<file path="src/rtl/register_file_clr.sv">
// Two-read/one-write register file with a sequential clear engine, range protection and an
// optional hardwired-zero register. Define REGFILE_BYPASS_EN for same-cycle write-through.
module register_file_clr #(
    parameter int unsigned DATA_WIDTH = 32,
    parameter int unsigned ADDR_WIDTH = 5,
    parameter int unsigned REG_COUNT  = 32,
    parameter int unsigned ZERO_REG   = 1
) (
    input  logic                  clk_i,
    input  logic                  rst_i,
    input  logic                  clr_i,
    input  logic                  we3_i,
    input  logic [ADDR_WIDTH-1:0] a1_i,
    input  logic [ADDR_WIDTH-1:0] a2_i,
    input  logic [ADDR_WIDTH-1:0] a3_i,
    input  logic [DATA_WIDTH-1:0] wd3_i,
    output logic [DATA_WIDTH-1:0] rd1_o,
    output logic [DATA_WIDTH-1:0] rd2_o,
    output logic                  busy_o,
    output logic                  clr_done_o
);

    localparam logic [ADDR_WIDTH:0]   RegCount = (ADDR_WIDTH + 1)'(REG_COUNT);
    localparam logic [ADDR_WIDTH-1:0] LastIdx  = ADDR_WIDTH'(REG_COUNT - 1);
    localparam bit                    HasZero  = (ZERO_REG != 0);

    typedef enum logic [0:0] {StClear, StIdle} state_e;

    state_e                  state_q;
    logic [ADDR_WIDTH-1:0]   cnt_q;
    logic                    clr_done_q;
    logic [DATA_WIDTH-1:0]   mem_q [REG_COUNT];
    logic                    busy;

    // An address is usable when implemented and not the hardwired-zero register.
    function automatic logic addr_ok(input logic [ADDR_WIDTH-1:0] a);
        return ({1'b0, a} < RegCount) && !(HasZero && (a == '0));
    endfunction

    assign busy = (state_q == StClear);

    always_ff @(posedge clk_i) begin
        if (rst_i) begin
            state_q    <= StClear;
            cnt_q      <= '0;
            clr_done_q <= 1'b0;
        end else begin
            clr_done_q <= 1'b0;
            case (state_q)
                StClear: begin
                    mem_q[cnt_q] <= '0;
                    cnt_q        <= cnt_q + 1'b1;
                    if (cnt_q == LastIdx) begin
                        state_q    <= StIdle;
                        clr_done_q <= 1'b1;
                    end
                end
                StIdle: begin
                    if (we3_i && addr_ok(a3_i)) begin
                        mem_q[a3_i] <= wd3_i;
                    end
                    if (clr_i) begin
                        state_q <= StClear;
                        cnt_q   <= '0;
                    end
                end
                default: begin
                    state_q <= StClear;
                    cnt_q   <= '0;
                end
            endcase
        end
    end

    always_comb begin
        rd1_o = '0;
        rd2_o = '0;
        if (!busy) begin
            if (addr_ok(a1_i)) rd1_o = mem_q[a1_i];
            if (addr_ok(a2_i)) rd2_o = mem_q[a2_i];
`ifdef REGFILE_BYPASS_EN
            if (we3_i && addr_ok(a3_i)) begin
                if (a1_i == a3_i) rd1_o = wd3_i;
                if (a2_i == a3_i) rd2_o = wd3_i;
            end
`else
`endif
        end
    end

    assign busy_o     = busy;
    assign clr_done_o = clr_done_q;

endmodule

</file>
<file path="config.mk">
export PLATFORM = asap7
export DESIGN_NAME = register_file_clr
export DESIGN_NICKNAME = d
export VERILOG_FILES = /design/src/rtl/register_file_clr.sv
export SDC_FILE = /design/constraint.sdc
export NUM_CORES = 1
export LEC_CHECK = 0
export BUFFER_PORTS_ARGS = -buffer_cell BUFx2_ASAP7_75t_R
export CORE_MARGIN = 2
export CORE_UTILIZATION = 35
export CORNER = BC
export DETAILED_ROUTE_END_ITERATION = 10
export GPL_ROUTABILITY_DRIVEN = 0
export PLACE_DENSITY = 0.57
export SLEW_MARGIN = 20
export SYNTH_ARGS = -nofsm -noshare
export SYNTH_HDL_FRONTEND = slang
export SYNTH_SLANG_ARGS = --single-unit
export TNS_END_PERCENT = 20
</file>
<file path="constraint.sdc">
# times in ps, capacitances in fF
create_clock -name clk_i -period 810 [get_ports clk_i]
set_clock_uncertainty 20 [all_clocks]
set_input_delay 81 -clock clk_i [delete_from_list [all_inputs] [get_ports clk_i]]
set_output_delay 81 -clock clk_i [all_outputs]
set_load 2 [all_outputs]
</file>
==> results of run 1 <==
per-stage QoR:
stage	setup WS, ps	util (%)
CTS	248	35.7
detailed placement	246	34.5
floorplan	439	-
finish	232	35.8
global route	228	35.8
global placement	251	34.5
cells by family (layout without fill, tap and decap cells):
family / Yosys count / after routing / synth area share (%)
simple gates: 2693 / 2693 / 26.8
compound gates: 2488 / 2488 / 29.8
xor+xnor: 2 / 2 / 0.0363
flops: 1031 / 1031 / 34.0
buf+inv: 1316 / 906 / 9.38
worst max-delay path: cells and delay by family (launching register included):
family | cells | cell delay (ps)
compound gates | 1 | 32
buf+inv | 3 | 160
flops | 1 | 69
simple gates | 4 | 222
synthesized netlist by cell type (all sizes together) (2+ instances only):
library cell,n
AND4,7
OA33,4
XNOR2,2
AOI22,2
AND3,264
AO32,44
OR3,555
OA211,866
AOI21,78
NAND3,2
OA21,404
DFFHQN,1031
AO33,8
AND2,130
NAND2,1104
AO211,2
OR2,42
OR5,4
OAI21,131
AO21,890
INV,556
AOI221,4
BUF,760
AO221,21
AOI211,32
NOR2,567
OR4,17
area by class of cell:
| type | count | area [um2] |
|---|---|---|
| flip-flops and latches | 1031 | 301 |
| clock buffers | 91 | 29.3 |
| well taps | 557 | 16.2 |
| clock inverters | 9 | 1.18 |
| inverters | 556 | 24.5 |
| multi-input cells | 5183 | 500 |
| repair buffers | 250 | 24.0 |
| fillers | 11773 | 1610 |
placed cells by master (no fill, tap or decap), types with 4 or more instances in the layout:
master / count
BUFx3: 87
NOR2x1: 562
OR3x1: 554
OR2x2: 41
AO32x1: 44
BUFx24: 55
AO221x1: 21
AND2x2: 130
NAND2x1: 1100
OA21x2: 404
OR5x1: 4
OA33x2: 4
AND3x1: 264
INVx1: 549
BUFx2: 123
AND4x1: 6
AOI211x1: 32
DFFHQNx1: 1031
AO33x2: 8
OAI21x1: 131
BUFx4f: 17
NOR2x2: 5
BUFx12: 4
NAND2x2: 4
BUFx6f: 42
AO21x1: 813
AO21x2: 77
OA211x2: 866
AOI221x1: 4
INVx3: 10
BUFx16f: 9
AOI21x1: 78
BUFx8: 4
OR4x1: 15
flip-flops by register name, summed over array words and instances, names as in the netlist:
name and count:
state_q 1, clr_done_o 1, cnt_q 5, mem_q 1024
per-layer routing:
metal / wire length [um] / vias up
M3: 15100 / 5775
M5: 1040 / 10
M7: 6 / -
M4: 3740 / 533
M2: 10700 / 40758
M6: 7 / 2
M1: - / 24858
power by group through the flow:
stage	Clock [W]	Sequential [W]	Combinational, W
3_3_place_gp	0	0.00241	0.000889
5_1_grt	0.00186	0.00235	0.000943
4_1_cts	0.00180	0.00234	0.000897
3_5_place_dp	0	0.00241	0.000893
6_report	0.00180	0.00234	0.000915
2_1_floorplan	0	0.00239	0.000801
final timing paths:
check	cells past startpoint	from	slack (ps)	end
hold / removal	3	rst_i	14	cnt_q[4]$_SDFFE_PP0P_
hold reg to reg	1	mem_q[0][11]$_DFFE_PP_	17	mem_q[0][11]$_DFFE_PP_
setup / recovery	8	state_q$_SDFF_PP0_	232	mem_q[15][0]$_DFFE_PP_
setup reg to reg	8	state_q$_SDFF_PP0_	232	mem_q[15][0]$_DFFE_PP_
repair_timing:
action | in CTS | in global routing
setup endpoints to repair | 0 | 0
hold buffers | 3 | 0
hold endpoints to repair | 6 | 0
==> flow_metrics.py, run 1 <==
metrics = {
    "logic_synthesis": {
        "yosysWarningCount": 1,
        "ys.flop_type": "DFFHQNx1",
        "synth.avg_cell_area_um2": 0.117,
        "syn_nets": 7581,
        "synth_largest_area_cell": "DFFHQNx1",
        "synth_area_um2": 883,
        "syn_inst": 7530,
        "seq_area_frac_synth_pct": 34.0,
        "synth_area_leaders": "DFFHQNx1 (34%), OA211x2 (11%), NAND2x1 (11%)",
        "synth_cell_types": 36,
        "synth_seq_cells": 1031,
        "ys_async_sr_fraction_pct": 0,
        "synth_top_area_share_pct": 34.0,
    },
    "power": {
        "powerDensity_mw_per_mm2": 5650,
        "clock_power_share_pct": 35.7,
        "comb_power_share_pct": 18.1,
        "intPower_w": 0.00374,
        "irDropWorstVdd_uv": 2580,
        "p_leak_nw": 606,
        "power_switching_w": 0.00132,
        "netSwitchingFraction_pct": 26.1,
        "seqPwrFrac_pct": 46.2,
        "finalPower_w": 0.00506,
    },
    "clocking": {
        "post-cts-setup-buffer-count": 0,
        "numCtsBuffers": 56,
        "clock-root-buffer": "BUFx16f",
        "cts.repair.resized": 0,
        "clockBufferDepth": 3,
        "clk_pin_slew_worst_paths_ps": 16,
        "tritoncts": "done",
        "clk_latency_ps": 77,
        "ctsHtreeMaxLevel": 2,
        "clock-sinks": 1031,
    },
    "sta": {
        "max_freq_mhz": 1730,
        "rsz0062_at_grt": "false",
        "slew_headroom_pct": 8.34,
        "holdWs_ps": 14.0,
        "setup_violations": 0,
        "finalCritPeriodShare_pct": 71.4,
        "fin_tns_setup_ps": 0,
        "min_period_ps": 578,
        "worst_pin_slew_ps": 293,
        "finalHoldViolations": 0,
        "drv_slew": 0,
    },
    "global_route": {
        "gr-max-usage-layer": "M2",
        "gr-total-overflow": 0,
        "grt_pass1_wl_mm": 41.4,
        "grt_pass1_vias": 58255,
        "grt_max_degree": 122,
        "grt_usage_pct": 11.8,
        "m3_usage_pct": 25.1,
        "use_m2_pct": 26.2,
        "use_m4_pct": 3.25,
    },
    "detailed_routing": {
        "via_count": 71936,
        "drt-initial-drc-count": 2118,
        "drc": 0,
        "via_per_inst": 9.37,
        "dr.pass1.iters": 5,
        "routed_wl_mm": 30.7,
        "wire_per_inst_um": 3.99,
        "ant_nets": 0,
    },
    "floorplan": {
        "die-area_mm2": 0.00294,
        "core_area_mm2": 0.00251,
        "start_util_pct": 35.2,
        "rows": 185,
        "die_y_um": 54.2,
        "die_w_um": 54.2,
        "ios": 117,
    },
    "critical_path": {
        "cp_data_required_time_ps": 858,
        "worstPathMaxFanout": 45,
        "worstPathCellList": "INVx1 -> AND4x2 -> NOR2x1 -> OR3x4 -> BUFx3 -> NOR2x1 -> BUFx3 -> OA21x2",
        "critPathCaptureType": "flop",
        "critPathArrivalTime_ps": 626,
        "critPathMaxStageDelay_ps": 98,
        "critPathSlowestCell": "AND4x2",
        "path_class": "flop to flop",
        "critPathLaunchType": "flop",
    },
    "layout": {
        "antennaDiodeCount": 0,
        "design_area_um2": 896,
        "syn_to_final_growth_pct": 1.47,
        "drive_above_1_share_pct": 26.8,
        "final_cell_count_no_fill": 7677,
        "nets": 7129,
    },
    "hold_path": {
        "hold_class": "input port to flop",
    },
    "place": {
        "port_buffers": 116,
        "placed_cells": 7570,
        "dpl-instance-area_um2": 864,
        "post-dp-hpwl_mm": 17.8,
    },
    "run_status": {
        "run_status": "complete, no violations",
    },
    "run": {
        "maxCapViolCount": 0,
    },
}
Note: power is estimated with default switching activity, not from simulation.
==> inputs of run 2 (changes only) <==
PLACE_DENSITY = 0.59   (was 0.57)
clock period = 530 ps   (was 810 ps; I/O delays follow)
==> run 2 against run 1 <==
Utilization up 0.52 points; count of clock-buffer cells in the layout down 1; hold slack got worse by 2.2 ps; cell area rose by 1.5%; first-iteration DRC count shrank 0.33%; routed wire length is 2.0% higher; setup slack worse by 170 ps; flip-flop and latch count unchanged; non-clock buffer count is 108 higher; critical endpoint is now rd2_o[13].
==> flow_metrics.py, run 2 (synthesized netlist as in run 1, its figures left out) <==
metrics = {
    "run_status": {
        "run_status": "complete, no violations",
    },
    "detailed_routing": {
        "ant_nets": 0,
        "drt-initial-drc-count": 2111,
        "m3_wirelength_mm": 15.2,
        "top_layer": "M6",
        "dr.pass1.iters": 6,
        "drc": 0,
        "wl_m2_mm": 10.7,
        "via_count": 73025,
        "routed_wl_mm": 31.3,
        "route.m4.wl_mm": 4.11,
        "wire_per_inst_um": 4.01,
        "via_per_inst": 9.37,
    },
    "hold_path": {
        "hold_class": "input port to flop",
    },
    "clocking": {
        "clockBufferDepth": 3,
        "ctsHtreeMaxLevel": 2,
        "numCtsBuffers": 56,
        "hold_buffers": 27,
        "clock-root-buffer": "BUFx16f",
        "cts.repair.resized": 0,
        "clock-sinks": 1031,
        "clk_latency_ps": 79,
        "clk_pin_slew_worst_paths_ps": 18,
        "post-cts-setup-buffer-count": 0,
        "tritoncts": "done",
    },
    "floorplan": {
        "rows": 185,
        "ios": 117,
        "core_area_mm2": 0.00251,
        "start_util_pct": 35.2,
        "die_w_um": 54.2,
        "die-area_mm2": 0.00294,
        "die_y_um": 54.2,
    },
    "sta": {
        "min_period_ps": 467,
        "finalCritPeriodShare_pct": 88.1,
        "setup_violations": 0,
        "holdWs_ps": 11.8,
        "fin_tns_setup_ps": 0,
        "rsz0062_at_grt": "false",
        "drv_slew": 0,
        "finalHoldViolations": 0,
        "worst_pin_slew_ps": 203,
        "slew_headroom_pct": 36.6,
        "max_freq_mhz": 2140,
    },
    "critical_path": {
        "path_class": "flop to output port",
        "critPathArrivalTime_ps": 394,
        "cp_data_required_time_ps": 457,
        "critPathCaptureType": "output port",
        "path_buf_inv": 4,
        "critPathLaunchType": "flop",
        "worstPathMaxFanout": 20,
        "critPathSlowestCell": "DFFHQNx1",
        "crit_family": "buffers and inverters",
        "worstPathCellList": "INVx1 -> BUFx3 -> OA21x2 -> AND2x2 -> BUFx3 -> OA21x2 -> BUFx2",
        "critPathMaxStageDelay_ps": 69,
    },
    "layout": {
        "final_cell_mix": "NAND2x1 (1100), DFFHQNx1 (1031), OA211x2 (866)",
        "nets": 7237,
        "largest_register": "mem_q",
        "antennaDiodeCount": 0,
        "drive_above_1_share_pct": 27.9,
        "syn_to_final_growth_pct": 2.94,
        "final.fill_count": 11715,
        "largest_reg_flops": 1024,
        "largestRegisters": "mem_q x1024, cnt_q x5",
        "layout_commonest_cell": "NAND2x1",
    },
    "global_route": {
        "grt_max_degree": 81,
        "grt_pass1_vias": 59384,
        "gr-total-overflow": 0,
        "grt_pass1_wl_mm": 42.2,
        "grt_usage_pct": 12.1,
    },
    "power": {
        "p_leak_nw": 620,
        "powerDensity_mw_per_mm2": 8720,
        "irDropWorstVdd_uv": 5490,
    },
    "place": {
        "post-dp-hpwl_mm": 18.7,
        "port_buffers": 116,
    },
    "run": {
        "maxCapViolCount": 0,
    },
}
## run 2: cell count changes in the layout (fill, tap and decap cells not counted)
cell,previous run,this run
BUFx24,55,59
CKINVDCx5p33,2,1
BUFx4f,17,9
BUFx6f,42,81
INVx6,0,1
INVx5,1,2
BUFx2,123,143
INVx8,0,2
BUFx16f,9,5
INVx3,10,13
BUFx3,87,136
BUFx12,4,11
## run 2: per-layer routing
metal	vias to the layer above	GRT usage (%)
M4	591	3.35
M7	-	0
M5	9	3.11
M2	41120	26.9
M3	6226	25.1
M1	25079	-
M6	0	0.0374
## run 2: worst paths after layout
check | startpoint | end | slack, ps | cells after the start
worst max-delay path | state_q$_SDFF_PP0_ | rd2_o[13] | 63 | 7
worst min-delay path | wd3_i[20] | mem_q[16][20]$_DFFE_PP_ | 12 | 3
worst max register to register | state_q$_SDFF_PP0_ | mem_q[25][23]$_DFFE_PP_ | 104 | 8
worst min register to register | mem_q[19][22]$_DFFE_PP_ | mem_q[19][22]$_DFFE_PP_ | 17 | 1
## run 2: layout make-up
cell class / count / area, um2 / area share, %
multi-input combinational: 5183 / 500 / 55.0
clock inverter: 15 / 1.59 / 0.175
timing repair buffer: 358 / 34.4 / 3.78
inverter: 556 / 24.5 / 2.69
clock buffer: 90 / 31.5 / 3.46
sequential: 1031 / 301 / 33.1
tap: 557 / 16.2 / 1.79
## run 2: power breakdown
part           total (W)  switching [W]  internal (W)
registers        0.00358       0.000260       0.00332
clock network    0.00294        0.00116       0.00179
logic            0.00141       0.000647      0.000760
total            0.00793        0.00206       0.00587
## run 2: worst min-delay path, stage by stage
cell and delay (ps):
BUFx2 15, AND2x2 33, AO21x1 23
## run 2: stage by stage
step	setup WS [ps]	instance area, um2	std cells	total power (W)	utilization (%)
floorplan	215	883	7530	0.00488	-
global placement	108	874	7658	0.00505	34.9
detailed placement	108	874	7658	0.00505	34.9
CTS	64.6	909	7790	0.00790	36.3
global route	54.2	909	7790	0.00806	36.3
finish	63.2	909	7790	0.00793	36.3
==> inputs of run 3 (changes only) <==
BUFFER_PORTS_ARGS = not set   (was -buffer_cell BUFx2_ASAP7_75t_R)
DONT_BUFFER_PORTS = 1   (was not set)
PLACE_DENSITY = 0.58   (was 0.59)
==> run 3 against run 2 <==
The flow now finishes with violations (max-slew violations, negative setup slack); utilization rose by 0.18 points; highest routed layer unchanged; fmax fell by 25%; total power fell by 2.1%; sequential power barely moved; critical path depth rose by 2; cell count fell by 0.46%; largest power group unchanged; global-route usage fell by 0.053 points; non-clock buffer count fell by 34; first-iteration DRC count fell by 16%; routed wire length barely moved; via count barely moved.
==> flow_metrics.py, run 3 (synthesized netlist as in run 1, its figures left out) <==
metrics = {
    "sta": {
        "min_period_ps": 620,
        "drv_slew": 95,
        "rsz0062_at_grt": "true",
        "setup_violations": 55,
        "finalHoldViolations": 0,
        "slew_headroom_pct": -100,
        "finalCritPeriodShare_pct": 117,
        "max_freq_mhz": 1610,
        "holdWs_ps": 12.9,
        "worst_pin_slew_ps": 641,
        "setup_slack_ps": -89.6,
    },
    "floorplan": {
        "start_util_pct": 35.2,
        "rows": 185,
        "ios": 117,
        "die-area_mm2": 0.00294,
        "die_w_um": 54.2,
        "core_area_mm2": 0.00251,
        "die_y_um": 54.2,
    },
    "power": {
        "power_switching_w": 0.00203,
        "comb_power_share_pct": 18.3,
        "p_leak_nw": 627,
        "seqPwrFrac_pct": 46.1,
        "powerDensity_mw_per_mm2": 8490,
        "clock_power_share_pct": 35.6,
        "netSwitchingFraction_pct": 26.1,
        "intPower_w": 0.00574,
        "finalPower_w": 0.00776,
        "irDropWorstVdd_uv": 4520,
    },
    "place": {
        "dp_slack_ps": 5.20,
        "dpl-instance-area_um2": 869,
        "post-dp-hpwl_mm": 18.6,
        "port_buffers": 0,
    },
    "layout": {
        "antennaDiodeCount": 0,
        "final.fill_count": 11740,
        "final_cell_mix": "NAND2x1 (1101), DFFHQNx1 (1031), OA211x2 (866)",
        "largestRegisters": "mem_q x1024, cnt_q x5",
        "layout_commonest_cell": "NAND2x1",
        "drive_above_1_share_pct": 27.6,
        "postLayoutCoreUtil_pct": 36.5,
        "nets": 7203,
        "largest_register": "mem_q",
        "largest_reg_flops": 1024,
        "syn_to_final_growth_pct": 3.46,
        "design_area_um2": 914,
    },
    "global_route": {
        "grt_pass1_wl_mm": 42.0,
        "gr-total-overflow": 0,
        "grt_pass1_vias": 59015,
        "grt_usage_pct": 12.0,
        "grt_max_degree": 197,
    },
    "clocking": {
        "ctsHtreeMaxLevel": 2,
        "clock-sinks": 1031,
        "clk_pin_slew_worst_paths_ps": 14,
        "clk_latency_ps": 83,
        "clockBufferDepth": 3,
        "tritoncts": "done",
        "clock-root-buffer": "BUFx16f",
        "numCtsBuffers": 56,
    },
    "detailed_routing": {
        "routed_wl_mm": 31.3,
        "ant_nets": 0,
        "drt-initial-drc-count": 1783,
        "via_count": 73015,
        "dr.pass1.iters": 6,
        "via_per_inst": 9.42,
        "wire_per_inst_um": 4.04,
        "drc": 0,
    },
    "critical_path": {
        "cp_data_required_time_ps": 457,
        "worstPathMaxFanout": 76,
        "critPathArrivalTime_ps": 547,
        "path_class": "input port to output port",
        "critPathLaunchType": "input port",
        "critPathCaptureType": "output port",
    },
    "run_status": {
        "run_status": "finished with violations",
        "violations": "max-slew violations, negative setup slack",
    },
    "run": {
        "maxCapViolCount": 0,
    },
    "hold_path": {
        "hold_class": "input port to flop",
    },
}
## run 3: cell types whose count changed in the layout (fill, tap and decap cells not counted), sizes merged
cell,previous run,this run
BUF,448,417
INV,570,563
CKINVDC,1,3
## run 3: worst paths after layout
kind	startpoint	endpoint	slack, ps	cells after the start
max	a2_i[2]	rd2_o[29]	-90	9
min	wd3_i[15]	mem_q[31][15]$_DFFE_PP_	13	4
max reg2reg	state_q$_SDFF_PP0_	mem_q[7][17]$_DFFE_PP_	76	8
min reg2reg	mem_q[19][4]$_DFFE_PP_	mem_q[19][4]$_DFFE_PP_	17	1
## run 3: power by group through the flow
stage	Sequential [W]	Combinational [W]	Clock, W
after floorplan	0.00365	0.00122	0
after global placement	0.00368	0.00133	0
after detailed placement	0.00368	0.00135	0
after CTS	0.00358	0.00137	0.00276
after global routing	0.00359	0.00146	0.00285
final	0.00358	0.00142	0.00277
## run 3: routing by layer
metal / global-route usage (%) / vias up / routed length, um
M1: - / 25009 / -
M2: 27.4 / 41175 / 10900
M7: 0 / - / 0
M5: 2.24 / 7 / 914
M3: 23.9 / 6301 / 14700
M4: 4.93 / 523 / 4790
M6: 0 / 0 / 5
## run 3: cell type report
cell class,count,area (um2),area share [%]
multi-input combinational,5183,500,54.8
sequential,1031,301,32.9
timing repair buffer,324,41.2,4.51
clock buffer,93,28.9,3.16
inverter,556,24.5,2.68
tap,557,16.2,1.78
clock inverter,10,1.84,0.201
## run 3: stage by stage
stage,setup TNS [ps],std cells
3_3_place_gp,0,7525
3_5_place_dp,0,7531
5_1_grt,-1424,7754
6_report,-2289,7754
4_1_cts,0,7733
2_1_floorplan,0,7530
## run 3: what timing repair did
action | CTS | global route
resized for setup | 0 | 16
endpoints found under the setup margin | 0 | 34
hold buffers | 99 | 0
hold endpoints to repair | 894 | 0
setup buffers | 0 | 2
## run 3: critical path, cell delays in order
cell and delay [ps]:
BUFx24 24, BUFx16f 33, INVx3 53, BUFx3 49, OA211x2 31, OR3x1 12, AND3x1 21, AO21x1 13
AO32x1 32
